Note: the PDK is modified. The flow below ran on ASAP7 with modified .lib files, in which the cells' delays, pin capacitances and power were randomly rescaled. The results are therefore not those of the original ASAP7. The other PDK files (.lef, .gds, wire RC) are unchanged.

**src/rtl/shared_reg_arbiter_if.sv**
```systemverilog
// Bus between the load requesters and the shared-register arbiter.
//   master : requester side  (drives Req, Req_Data, Clr_Req)
//   slave  : arbiter side    (drives register strobes, grants and acks)
// Req_Data is flattened; requester i owns bits [i*W +: W].
interface shared_reg_arbiter_if #(
  parameter int N = 4,
  parameter int W = 16
);
  logic [N-1:0]   Req;
  logic [N*W-1:0] Req_Data;
  logic           Clr_Req;
  logic [W-1:0]   Reg_Data;
  logic           Reg_Ld;
  logic           Reg_Init;
  logic [N-1:0]   Gnt;
  logic [N-1:0]   Ack;
  logic           Clr_Ack;
  logic           Busy;

  modport master (
    output Req, Req_Data, Clr_Req,
    input  Reg_Data, Reg_Ld, Reg_Init, Gnt, Ack, Clr_Ack, Busy
  );

  modport slave (
    input  Req, Req_Data, Clr_Req,
    output Reg_Data, Reg_Ld, Reg_Init, Gnt, Ack, Clr_Ack, Busy
  );
endinterface

```
**src/rtl/shared_reg_arbiter.sv**
```systemverilog
// Round-robin arbiter / load sequencer for one shared Ld/Init data register.
// Each transaction is IDLE -> LOAD|CLEAR -> DONE -> IDLE (3 cycles).
// Ports:
//   Clk  : system clock, rising edge
//   Rst  : asynchronous active-low reset
//   bus  : slave side of shared_reg_arbiter_if
//          in : Req[N], Req_Data[N*W], Clr_Req
//          out: Reg_Data[W] (registered), Reg_Ld, Reg_Init, Gnt[N], Ack[N],
//               Clr_Ack, Busy
module shared_reg_arbiter #(
  parameter int N = 4,
  parameter int W = 16
) (
  input  logic                  Clk,
  input  logic                  Rst,
  shared_reg_arbiter_if.slave   bus
);
  localparam int IW = $clog2(N);

  typedef enum logic [1:0] {IDLE, LOAD, CLEAR, DONE} state_t;

  state_t         state, state_nxt;
  logic [IW-1:0]  last;      // most recent winner; search starts at last+1
  logic [IW-1:0]  win_idx;
  logic [IW-1:0]  cand;
  logic           win_vld;
  logic [N-1:0]   gnt;
  logic [W-1:0]   data_q;
  logic           clr_q;     // current transaction is a clear

  // unflatten request data so the winner's slice is a plain array select
  logic [W-1:0] slice [N];
  for (genvar g = 0; g < N; g++) begin : g_slice
    assign slice[g] = bus.Req_Data[g*W +: W];
  end

  // first set Req scanning last+1, last+2, ... (mod N)
  always_comb begin
    win_vld = 1'b0;
    win_idx = '0;
    cand    = '0;
    for (int k = 1; k <= N; k++) begin
      cand = IW'((int'(last) + k) % N);
      if (!win_vld && bus.Req[cand]) begin
        win_vld = 1'b1;
        win_idx = cand;
      end
    end
  end

  always_comb begin
    state_nxt = state;
    unique case (state)
      IDLE:  if (bus.Clr_Req)  state_nxt = CLEAR;
             else if (win_vld) state_nxt = LOAD;
      LOAD:  state_nxt = DONE;
      CLEAR: state_nxt = DONE;
      DONE:  state_nxt = IDLE;
      default: state_nxt = IDLE;
    endcase
  end

  always_ff @(posedge Clk or negedge Rst) begin
    if (!Rst) begin
      state  <= IDLE;
      last   <= IW'(N-1);
      gnt    <= '0;
      data_q <= '0;
      clr_q  <= 1'b0;
    end else begin
      state <= state_nxt;
      unique case (state)
        IDLE: begin
          // clear wins outright; pointer and data untouched by a clear
          if (bus.Clr_Req) begin
            clr_q <= 1'b1;
          end else if (win_vld) begin
            clr_q  <= 1'b0;
            last   <= win_idx;
            data_q <= slice[win_idx];
            gnt    <= N'(1) << win_idx;
          end
        end
        DONE:    gnt <= '0;
        default: ;
      endcase
    end
  end

  assign bus.Reg_Data = data_q;
  assign bus.Reg_Ld   = (state == LOAD);
  assign bus.Reg_Init = (state == CLEAR);
  assign bus.Gnt      = gnt;
  assign bus.Ack      = (state == DONE && !clr_q) ? gnt : '0;
  assign bus.Clr_Ack  = (state == DONE) && clr_q;
  assign bus.Busy     = (state != IDLE);
endmodule
```
**src/flat_wrapper.sv**
```systemverilog
// flat-port wrapper written by rule: the top's interface ports become plain ports
module shared_reg_arbiter_flat 
#(
  parameter int N = 4,
  parameter int W = 16
)
  (Clk, Rst, bus_Req, bus_Req_Data, bus_Clr_Req, bus_Reg_Data, bus_Reg_Ld, bus_Reg_Init, bus_Gnt, bus_Ack, bus_Clr_Ack, bus_Busy);
  shared_reg_arbiter_if #(.N(N), .W(W)) bus_i ();
  input  logic Clk;
  input  logic Rst;
  input wire logic [$bits(bus_i.Req)-1:0] bus_Req;
  input wire logic [$bits(bus_i.Req_Data)-1:0] bus_Req_Data;
  input wire logic [$bits(bus_i.Clr_Req)-1:0] bus_Clr_Req;
  output wire logic [$bits(bus_i.Reg_Data)-1:0] bus_Reg_Data;
  output wire logic [$bits(bus_i.Reg_Ld)-1:0] bus_Reg_Ld;
  output wire logic [$bits(bus_i.Reg_Init)-1:0] bus_Reg_Init;
  output wire logic [$bits(bus_i.Gnt)-1:0] bus_Gnt;
  output wire logic [$bits(bus_i.Ack)-1:0] bus_Ack;
  output wire logic [$bits(bus_i.Clr_Ack)-1:0] bus_Clr_Ack;
  output wire logic [$bits(bus_i.Busy)-1:0] bus_Busy;
  assign bus_i.Req = bus_Req;
  assign bus_i.Req_Data = bus_Req_Data;
  assign bus_i.Clr_Req = bus_Clr_Req;
  assign bus_Reg_Data = bus_i.Reg_Data;
  assign bus_Reg_Ld = bus_i.Reg_Ld;
  assign bus_Reg_Init = bus_i.Reg_Init;
  assign bus_Gnt = bus_i.Gnt;
  assign bus_Ack = bus_i.Ack;
  assign bus_Clr_Ack = bus_i.Clr_Ack;
  assign bus_Busy = bus_i.Busy;
  shared_reg_arbiter #(.N(N), .W(W)) u_core (.Clk(Clk), .Rst(Rst), .bus(bus_i));
endmodule
```
**config.mk**
```make
export PLATFORM = asap7
export DESIGN_NAME = shared_reg_arbiter_flat
export DESIGN_NICKNAME = d
export VERILOG_FILES = /design/src/rtl/shared_reg_arbiter_if.sv /design/src/rtl/shared_reg_arbiter.sv /design/src/flat_wrapper.sv
export SDC_FILE = /design/constraint.sdc
export NUM_CORES = 1
export LEC_CHECK = 0
export BUFFER_PORTS_ARGS = -buffer_cell BUFx2_ASAP7_75t_R
export CORE_UTILIZATION = 40
export CORNER = TC
export CTS_CLUSTER_DIAMETER = 30
export CTS_CLUSTER_SIZE = 25
export DETAILED_ROUTE_END_ITERATION = 6
export GPL_TIMING_DRIVEN = 0
export HOLD_SLACK_MARGIN = 3.0
export PLACE_DENSITY = 0.72
export SETUP_SLACK_MARGIN = 40.0
export SYNTH_ARGS = -nofsm -noshare
export SYNTH_HDL_FRONTEND = slang
export SYNTH_SLANG_ARGS = --single-unit
export TC_NLDM_LIB_FILES = /design/modified/asap7sc7p5t_AO_RVT_TT_nldm_211120.lib /design/modified/asap7sc7p5t_INVBUF_RVT_TT_nldm_220122.lib /design/modified/asap7sc7p5t_OA_RVT_TT_nldm_211120.lib /design/modified/asap7sc7p5t_SIMPLE_RVT_TT_nldm_211120.lib /design/modified/asap7sc7p5t_SEQ_RVT_TT_nldm_220123.lib
```
**constraint.sdc**
```tcl
# times in ps, capacitances in fF
create_clock -name Clk -period 360 [get_ports Clk]
set_input_delay 54 -clock Clk [delete_from_list [all_inputs] [get_ports Clk]]
set_output_delay 54 -clock Clk [all_outputs]
set_load 10 [all_outputs]
```
**asap7_excerpts/config.mk**
```make
# Excerpt of asap7/config.mk
# A value set with ?= is a default, which the design's own settings replace.
export DONT_USE_CELLS          = *x1p*_ASAP7* *xp*_ASAP7*
export DONT_USE_CELLS          += SDF* ICG*
export IO_PLACER_H             ?= M4
export IO_PLACER_V             ?= M5
export MIN_ROUTING_LAYER       ?= M2
export MIN_CLK_ROUTING_LAYER   ?= M4
export MAX_ROUTING_LAYER       ?= M7
```
**asap7_excerpts/tech.lef**
```lef
# Excerpt of asap7/lef/asap7_tech_1x_201209.lef
LAYER M2
  TYPE ROUTING ;
  DIRECTION HORIZONTAL ;
  WIDTH 0.018 ;
  PITCH 0.045 0.036 ;
END M2
LAYER M3
  TYPE ROUTING ;
  DIRECTION VERTICAL ;
  PITCH 0.036 ;
  WIDTH 0.018 ;
END M3
LAYER M4
  TYPE ROUTING ;
  DIRECTION HORIZONTAL ;
  PITCH 0.048 ;
  WIDTH 0.024 ;
END M4
LAYER M5
  TYPE ROUTING ;
  DIRECTION VERTICAL ;
  PITCH 0.048 ;
  WIDTH 0.024 ;
END M5
LAYER M6
  TYPE ROUTING ;
  DIRECTION HORIZONTAL ;
  PITCH 0.064 ;
  WIDTH 0.032 ;
END M6
LAYER M7
  TYPE ROUTING ;
  DIRECTION VERTICAL ;
  PITCH 0.064 ;
  WIDTH 0.032 ;
  TYPE ROUTING ;
  DIRECTION VERTICAL ;
END M7
# Excerpt of asap7/lef/asap7sc7p5t_28_R_1x_220121a.lef
SITE asap7sc7p5t
  CLASS CORE ;
  SIZE 0.054 BY 0.270 ;
END asap7sc7p5t
```
**asap7_excerpts/setRC.tcl**
```tcl
# Excerpt of asap7/setRC.tcl
# Resistance in kohm and capacitance in fF, per um of wire. Final timing uses extracted values instead.
set_layer_rc -layer M2 -resistance 4.62311E-02 -capacitance 1.84542E-01
set_layer_rc -layer M3 -resistance 3.63251E-02 -capacitance 1.53955E-01
set_layer_rc -layer M4 -resistance 2.03083E-02 -capacitance 1.89434E-01
set_layer_rc -layer M5 -resistance 1.93005E-02 -capacitance 1.71593E-01
set_layer_rc -layer M6 -resistance 1.18619E-02 -capacitance 1.76146E-01
set_layer_rc -layer M7 -resistance 1.25311E-02 -capacitance 1.47030E-01
set_wire_rc -signal -resistance 3.23151E-02 -capacitance 1.73323E-01
set_wire_rc -clock -resistance 5.13971E-02 -capacitance 1.44549E-01
```
**asap7_excerpts/modified/cells.lib**
```liberty
/* Modified .lib (not the original ASAP7 values) */
/* Excerpt of the modified library that the flow read. It holds, for a selection of cell families,
   the type with the most total area after synthesis. It also covers part of the worst setup path
   after synthesis. Delay tables are given for some arcs of that path, cut to the rows and columns
   near its slews and loads. Further tables are examples, with their first few index points only.
   All files have the units and conditions of the first. Everything else is left out. */
/* /design/modified/asap7sc7p5t_AO_RVT_TT_nldm_211120.lib (modified) */
library (asap7sc7p5t_AO_RVT_TT_nldm_211120) {
  delay_model : table_lookup;
  capacitive_load_unit (1,ff);
  leakage_power_unit : "1pW";
  time_unit : "1ps";
  voltage_unit : "1V";
  input_threshold_pct_fall : 50;
  input_threshold_pct_rise : 50;
  nom_voltage : 0.7;
  output_threshold_pct_fall : 50;
  output_threshold_pct_rise : 50;
  slew_lower_threshold_pct_fall : 10;
  slew_lower_threshold_pct_rise : 10;
  slew_upper_threshold_pct_fall : 90;
  slew_upper_threshold_pct_rise : 90;
  lu_table_template (delay_template_7x7_x1) {
    variable_1 : input_net_transition;
    variable_2 : total_output_net_capacitance;
  }
  cell (AO221x1_ASAP7_75t_R) {
    area : 0.1458;
    leakage_power () {
      value : 74.2848;
    }
    pin (Y) {
      direction : output;
      function : "(A1 * A2) + (B1 * B2) + (C)";
      timing () {
        related_pin : "A1";
        timing_sense : positive_unate;
        timing_type : combinational;
        cell_rise (delay_template_7x7_x1) {
          index_1 ("5, 10, 20");
          index_2 ("0.72, 1.44, 2.88");
          values ( \
            "21.4235, 24.6073, 30.0663", \
            "22.629, 25.81, 31.2685", \
            "25.359, 28.5474, 33.9909" \
          );
        }
      }
    }
    pin (A1) {
      direction : input;
      capacitance : 0.434157;
    }
    pin (A2) {
      direction : input;
      capacitance : 0.402598;
    }
    pin (B1) {
      direction : input;
      capacitance : 0.476409;
    }
    pin (B2) {
      direction : input;
      capacitance : 0.446158;
    }
    pin (C) {
      direction : input;
      capacitance : 0.443125;
    }
  }
}
/* /design/modified/asap7sc7p5t_INVBUF_RVT_TT_nldm_220122.lib (modified) */
library (asap7sc7p5t_INVBUF_RVT_TT_nldm_211120) {
  lu_table_template (delay_template_7x7_x1) {
    variable_1 : input_net_transition;
    variable_2 : total_output_net_capacitance;
  }
  cell (BUFx2_ASAP7_75t_R) {
    area : 0.0729;
    pin (Y) {
      direction : output;
      function : "A";
      timing () {
        related_pin : "A";
        timing_sense : positive_unate;
        timing_type : combinational;
        cell_fall (delay_template_7x7_x1) {
          index_1 ("5, 10, 20, 40");
          index_2 ("2.88, 5.76");
          values ( \
            "19.7963, 24.6381", \
            "21.3667, 26.2091", \
            "24.6736, 29.4543", \
            "30.7479, 35.6092" \
          );
        }
      }
    }
    pin (A) {
      direction : input;
      capacitance : 0.619764;
    }
  }
  cell (BUFx6f_ASAP7_75t_R) {
    area : 0.1458;
    leakage_power () {
      value : 175.987;
    }
    pin (Y) {
      direction : output;
      function : "A";
    }
    pin (A) {
      direction : input;
      capacitance : 1.39533;
    }
  }
  cell (INVx1_ASAP7_75t_R) {
    area : 0.04374;
    leakage_power () {
      value : 28.1373;
    }
    pin (Y) {
      direction : output;
      function : "!A";
      timing () {
        related_pin : "A";
        timing_sense : negative_unate;
        timing_type : combinational;
        cell_rise (delay_template_7x7_x1) {
          index_1 ("5, 10");
          index_2 ("0.72, 1.44");
          values ( \
            "8.01229, 11.4158", \
            "10.0913, 13.4744" \
          );
        }
      }
    }
    pin (A) {
      direction : input;
      capacitance : 0.712917;
    }
  }
}
/* /design/modified/asap7sc7p5t_OA_RVT_TT_nldm_211120.lib (modified) */
library (asap7sc7p5t_OA_RVT_TT_nldm_211120) {
  lu_table_template (delay_template_7x7_x1) {
    variable_1 : input_net_transition;
    variable_2 : total_output_net_capacitance;
  }
  power_lut_template (power_template_7x7_x1) {
    variable_1 : input_transition_time;
    variable_2 : total_output_net_capacitance;
  }
  cell (OA31x2_ASAP7_75t_R) {
    area : 0.2187;
    leakage_power () {
      value : 103.206;
    }
    pin (Y) {
      direction : output;
      function : "(A1 * B1) + (A2 * B1) + (A3 * B1)";
      timing () {
        related_pin : "A1";
        timing_sense : positive_unate;
        timing_type : combinational;
        cell_rise (delay_template_7x7_x1) {
          index_1 ("5, 10, 20");
          index_2 ("1.44, 2.88");
          values ( \
            "21.8944, 25.0658", \
            "23.0231, 26.1885", \
            "25.4468, 28.6158" \
          );
        }
      }
      internal_power () {
        related_pin : "B1";
        when : "(!A1 * !A2 * A3)";
        rise_power (power_template_7x7_x1) {
          index_1 ("5, 10, 20");
          index_2 ("1.44, 2.88");
          values ( \
            "0.244135, 0.25325", \
            "0.240714, 0.250071", \
            "0.23449, 0.242219" \
          );
        }
      }
    }
    pin (A1) {
      direction : input;
      capacitance : 0.75831;
    }
    pin (A2) {
      direction : input;
      capacitance : 0.762233;
    }
    pin (A3) {
      direction : input;
      capacitance : 0.91473;
    }
    pin (B1) {
      direction : input;
      capacitance : 0.431548;
    }
  }
}
/* /design/modified/asap7sc7p5t_SIMPLE_RVT_TT_nldm_211120.lib (modified) */
library (asap7sc7p5t_SIMPLE_RVT_TT_nldm_211120) {
  lu_table_template (delay_template_7x7_x1) {
    variable_1 : input_net_transition;
    variable_2 : total_output_net_capacitance;
  }
  power_lut_template (power_template_7x7_x1) {
    variable_1 : input_transition_time;
    variable_2 : total_output_net_capacitance;
  }
  cell (AND3x1_ASAP7_75t_R) {
    area : 0.08748;
    leakage_power () {
      value : 85.646;
    }
    pin (Y) {
      direction : output;
      function : "(A * B * C)";
      timing () {
        related_pin : "A";
        timing_sense : positive_unate;
        timing_type : combinational;
        cell_rise (delay_template_7x7_x1) {
          index_1 ("5, 10, 20");
          index_2 ("0.72, 1.44");
          values ( \
            "18.8368, 22.0896", \
            "19.9511, 23.2447", \
            "22.416, 25.6148" \
          );
        }
      }
      internal_power () {
        related_pin : "C";
        rise_power (power_template_7x7_x1) {
          index_1 ("5, 10, 20");
          index_2 ("0.72, 1.44");
          values ( \
            "0.170185, 0.177609", \
            "0.164589, 0.171672", \
            "0.156338, 0.162765" \
          );
        }
      }
    }
    pin (A) {
      direction : input;
      capacitance : 0.725399;
    }
    pin (B) {
      direction : input;
      capacitance : 0.680208;
    }
    pin (C) {
      direction : input;
      capacitance : 0.679317;
    }
  }
  cell (NAND2x1_ASAP7_75t_R) {
    area : 0.08748;
    leakage_power () {
      value : 63.8648;
    }
    pin (Y) {
      direction : output;
      function : "(!A) + (!B)";
      timing () {
        related_pin : "A";
        timing_sense : negative_unate;
        timing_type : combinational;
        cell_rise (delay_template_7x7_x1) {
          index_1 ("5, 10, 20");
          index_2 ("0.72, 1.44");
          values ( \
            "12.8676, 16.5432", \
            "14.9947, 18.791", \
            "19.5309, 23.2556" \
          );
        }
      }
    }
    pin (A) {
      direction : input;
      capacitance : 0.980281;
    }
    pin (B) {
      direction : input;
      capacitance : 0.980428;
    }
  }
  cell (NOR2x1_ASAP7_75t_R) {
    area : 0.08748;
    leakage_power () {
      value : 45.1345;
    }
    pin (Y) {
      direction : output;
      function : "(!A * !B)";
      timing () {
        related_pin : "B";
        timing_sense : negative_unate;
        timing_type : combinational;
        cell_rise (delay_template_7x7_x1) {
          index_1 ("20, 40");
          index_2 ("2.88, 5.76, 11.52");
          values ( \
            "25.5151, 38.8181, 65.2182", \
            "32.8755, 46.5478, 73.0159" \
          );
        }
      }
    }
    pin (A) {
      direction : input;
      capacitance : 1.12152;
    }
    pin (B) {
      direction : input;
      capacitance : 1.13924;
    }
  }
  cell (OR2x2_ASAP7_75t_R) {
    area : 0.08748;
    leakage_power () {
      value : 118.647;
    }
    pin (Y) {
      direction : output;
      function : "(A) + (B)";
      timing () {
        related_pin : "B";
        timing_sense : positive_unate;
        timing_type : combinational;
        cell_fall (delay_template_7x7_x1) {
          index_1 ("10, 20, 40, 80, 160");
          index_2 ("1.44, 2.88, 5.76, 11.52");
          values ( \
            "30.6053, 34.9536, 42.1855, 54.9365", \
            "34.6986, 39.0475, 46.2855, 59.0436", \
            "42.2479, 46.6622, 53.937, 66.7258", \
            "52.9019, 57.5132, 65.0178, 78.0552", \
            "67.4412, 72.4378, 80.2964, 93.5219" \
          );
        }
      }
    }
    pin (A) {
      direction : input;
      capacitance : 0.542187;
    }
    pin (B) {
      direction : input;
      capacitance : 0.557217;
    }
  }
  cell (TIEHIx1_ASAP7_75t_R) {
    area : 0.04374;
    leakage_power () {
      value : 0.499795;
    }
    pin (H) {
      direction : output;
      function : "1";
    }
  }
}
/* /design/modified/asap7sc7p5t_SEQ_RVT_TT_nldm_220123.lib (modified) */
library (asap7sc7p5t_SEQ_RVT_TT_nldm_220123) {
  lu_table_template (delay_template_7x7) {
    variable_1 : input_net_transition;
    variable_2 : total_output_net_capacitance;
  }
  power_lut_template (passive_power_template_7x1) {
    variable_1 : input_transition_time;
  }
  cell (DFFASRHQNx1_ASAP7_75t_R) {
    area : 0.37908;
    leakage_power () {
      value : 144.278;
    }
    pin (QN) {
      direction : output;
      function : "IQN";
      timing () {
        related_pin : "CLK";
        timing_sense : non_unate;
        timing_type : rising_edge;
        cell_fall (delay_template_7x7) {
          index_1 ("5, 10");
          index_2 ("2.88, 5.76");
          values ( \
            "98.1355, 117.742", \
            "100.66, 120.267" \
          );
        }
      }
    }
    pin (CLK) {
      direction : input;
      capacitance : 0.384206;
      internal_power () {
        when : "(!D * !RESETN * !SETN * !QN)";
        rise_power (passive_power_template_7x1) {
          index_1 ("5, 10, 20");
          values ( \
            "0.341778, 0.338058, 0.331812" \
          );
        }
      }
    }
    pin (D) {
      direction : input;
      capacitance : 0.466194;
    }
    pin (RESETN) {
      direction : input;
      capacitance : 0.614026;
    }
    pin (SETN) {
      direction : input;
      capacitance : 0.895944;
    }
    ff (IQN,IQNN) {
      clear : "!SETN";
      clocked_on : "CLK";
      next_state : "!D";
      preset : "!RESETN";
    }
  }
}
```
Results with the modified .lib:
Cells and area after synthesis, for the excerpt's cell types
{ "synth_cells_by_type": {"columns": ["lib_cell", "count", "total_area_um2"], "rows": [
  ["DFFASRHQNx1", 25, 9.477],
  ["OA31x2", 17, 3.718],
  ["AND3x1", 37, 3.237],
  ["AO221x1", 16, 2.333],
  ["NAND2x1", 19, 1.662],
  ["INVx1", 26, 1.137],
  ["BUFx6f", 6, 0.875],
  ["NOR2x1", 8, 0.700],
  ["OR2x2", 4, 0.350],
  ["BUFx2", 4, 0.292],
  ["TIEHIx1", 1, 0.044],
  ["other types (17)", 41, 4.476],
  ["total", 204, 28.300]
]} }

Cell delays on the worst setup path before layout
No wires, ideal clock.
{ "synth_launch": {"path_type": "flip-flop to output port", "launch_clk_at_ps": 0.0} }
{ "synth_path_arcs": {"columns": ["lib_cell", "arc", "edge_in_out", "input_slew_ps", "fanout", "load_fF", "cell_delay_ps", "out_arrival_ps"], "rows": [
  ["DFFASRHQNx1", "CLK->QN", "rise->fall", 0.0, 5, 4.74, 108.3, 108.3],
  ["OR2x2", "B->Y", "fall->fall", 72.9, 1, 0.62, 48.4, 156.7],
  ["BUFx2", "A->Y", "fall->fall", 13.7, 8, 5.36, 26.7, 183.4],
  ["OR2x2", "B->Y", "fall->fall", 20.6, 4, 4.55, 43.5, 226.9],
  ["NOR2x1", "B->Y", "fall->rise", 27.3, 1, 10.00, 61.1, 288.0]
]} }
{ "synth_path_end": {"arrival_time_ps": 288.0, "required_ps": 306.0, "slack_ps": 18.0} }

Results with the modified .lib:
==> results.sh <==
export IMPL_outcome="complete, no violations"
export IMPL_setup_worst_path_start_class="register"
export IMPL_vias=2475
export IMPL_post_dp_hpwl_um=578
export IMPL_drive_above_1_share_pct=49.7
export IMPL_p_leak_nw=15.9
export IMPL_synth_warnings=1
export IMPL_placed_cells=384
export IMPL_syn_avg_cell_area_um2=0.139
export IMPL_first_pass_iters=4
export IMPL_fin_cells=394
export IMPL_cts_buffers_inserted=3
export IMPL_drt_initial_drc_count=44
export IMPL_drc=0
export IMPL_synthTopCellsByCount="AND3x1 (37), INVx1 (26), DFFASRHQNx1 (25)"
export IMPL_overflow=0
export IMPL_ys_types=28
export IMPL_rows=30
export IMPL_post_route_period_util_pct=94.3
export IMPL_tns_ps=0
export IMPL_numClockSinks=25
export IMPL_cp_common_cell="BUFx6f"
export IMPL_htreeDepth=1
export IMPL_clock_latency_ps=45
export IMPL_gp_congestion=0.523
export IMPL_ir_worst_vdd_mv=4.13
export IMPL_fin_util_pct=58.5
export IMPL_via_per_inst=6.28
export IMPL_crit_chain="OR2x2, BUFx6f, OR2x6, NOR2x2, BUFx6f"
export IMPL_total_power_mw=0.838
export IMPL_period_needed_ps=339
export IMPL_io_pins=99
export IMPL_ys_seq_elements=25
export IMPL_rsz0062_at_grt="true"
export IMPL_synth_most_common_cell="AND3x1"
export IMPL_synthTopCellsByArea="DFFASRHQNx1 (33%), OA31x2 (13%), AND3x1 (11%)"
export IMPL_wl_per_cell_um=1.82
export IMPL_max_cap_viol_count=0
export IMPL_cts_tree="done"
export IMPL_max_stage_delay_ps=100
export IMPL_yosys_area_top_type="DFFASRHQNx1"
export IMPL_die_area_um2=108
export IMPL_worstPathMaxFanout=4
export IMPL_worst_ep_required_time_ps=306
export IMPL_fmax_ghz=2.95
export IMPL_end_kind="output pin"
export IMPL_slew_viol_final=0
export IMPL_power_density_nw_per_um2=21100
export IMPL_slowest_stage="DFFASRHQNx1"
export IMPL_worst_hold_slack_ps=6.90
export IMPL_min_path_type="in2async"
export IMPL_finClkSkew_ps=4.09
export IMPL_synth_seq_area_share_pct=33.5
export IMPL_drt_wl_total_um=719
export IMPL_crit_type="reg2out"
export IMPL_nNetsFinal=406
export IMPL_rr_startpoint="u_core.state[1]"
export IMPL_area_growth_pct=40.2
export IMPL_start_util_pct=41.7
export IMPL_async_flop_share_pct=100
export IMPL_relSlewSlack_pct=70.2
export IMPL_grt_first_pass_wirelength_mm=1.14
export IMPL_tightest_slew_ps=95.5
export IMPL_postRouteAntennaNets=0
export IMPL_finalHoldViolations=0
export IMPL_coreArea_um2=67.8
export IMPL_clkTransAtPathRegs_ps=36
export IMPL_cts_root_buffer="BUFx2"
export IMPL_die_w_um=10.4
export IMPL_syn_area_um2=28.3
export IMPL_setup_viol=0
export IMPL_cp_startpoint="u_core.state[1]"
export IMPL_grt_start_max_net_pins=26
export IMPL_synth_cells=204
export IMPL_port_buffers=96
export IMPL_synth_top_area_share_pct=33.5
export IMPL_antenna_cells=0
export IMPL_clockBufferDepth=2
export IMPL_ys_flop_type="DFFASRHQNx1"
export IMPL_first_global_vias=2365
export IMPL_grtUsageTotal_pct=8.15
export IMPL_fp_dieH_um=10.4
export IMPL_worstPathArrival_ps=285
## state kept, by name, indices dropped and copies added (netlist names)
signal,flops
u_core.bus.Gnt,4
u_core.clr_q,1
u_core.last,2
u_core.state,2
u_core.bus.Reg_Data,16
## where the power goes
part	internal, mW	switching [mW]	leakage (nW)
Clock	0.0190	0.0227	0.117
Sequential	0.172	0.0275	2.26
Combinational	0.301	0.295	13.6
Total	0.492	0.345	15.9
## cell usage in the layout (no fill, tap or decap)
cell type and n:
NAND2x1 19, AOI21x1 3, OA211x2 1, AND3x1 37, AO21x2 2, TIEHIx1 25
AO21x1 6, AND2x2 4, AO32x1 1, BUFx6f 13, OA31x2 17, OR2x2 3
BUFx2 99, AOI221x1 1, NOR2x2 7, NAND2x2 1, AO221x1 16, NOR2x1 4
OR2x6 1, INVx1 26, BUFx3 8, BUFx4f 2, OAI21x1 1, OA21x2 7
NOR3x1 1, DFFASRHQNx1 25, OAI22x1 1, OR3x2 1, OR3x1 2
## timing repair
action | in CTS | in global routing
endpoints found under the hold margin | 23 | 0
endpoints found under the setup margin | 5 | 16
resized for setup | 16 | 1
setup buffers | 3 | 2
cloned | 0 | 0
hold buffers | 1 | 0
pin swaps | 2 | 0
## metrics by stage
stage	setup slack (ps)	cell area, um2
after floorplan	29.6	29.7
after global placement	18.3	38.4
after detailed placement	17.6	38.4
final	20.5	39.7
after global routing	14.8	39.7
after CTS	23.1	39.5
## final cells by class
| cell class | instances | area (um2) |
|---|---|---|
| Fill cell | 377 | 28.1 |
| Inverter | 26 | 1.14 |
| Multi-Input combinational cell | 136 | 16.2 |
| Timing Repair Buffer | 102 | 7.87 |
| Clock buffer | 4 | 0.292 |
| Tap cell | 60 | 1.75 |
| Tie cell | 25 | 1.09 |
| Buffer | 16 | 1.88 |
| Sequential cell | 25 | 9.48 |
## critical path: cells and delay by family, from the launching register on
family | cells | cell delay (ps)
flops | 1 | 100
simple gates | 3 | 98
buf+inv | 2 | 41
## worst paths after layout
| kind | to | slack [ps] | depth (start not counted) |
|---|---|---|---|
| hold / removal | u_core.bus.Reg_Data[12] | 7 | 2 |
| min in group Clk | u_core.state[1] | 13 | 2 |
| max in group asynchronous | u_core.last[0] | 280 | 2 |
| setup / recovery | bus_Ack[1] | 21 | 5 |
| hold reg to reg | u_core.bus.Reg_Data[4] | 94 | 2 |
| setup reg to reg | u_core.bus.Reg_Data[14] | 43 | 9 |
## layer usage
layer	global-route usage, %	up-vias	wire length, um
M3	15.4	187	327
M1	-	955	-
M2	18.4	1281	264
M7	0	-	0
M6	0	0	0
M4	2.33	52	74
M5	3.92	0	54
## cells by family after synthesis
logic type      synth area share, %
compound gates                 30.2
buf+inv                        10.3
flops                          33.5
other cells                   0.155
simple gates                   25.9
(Power assumes the default switching activity.)
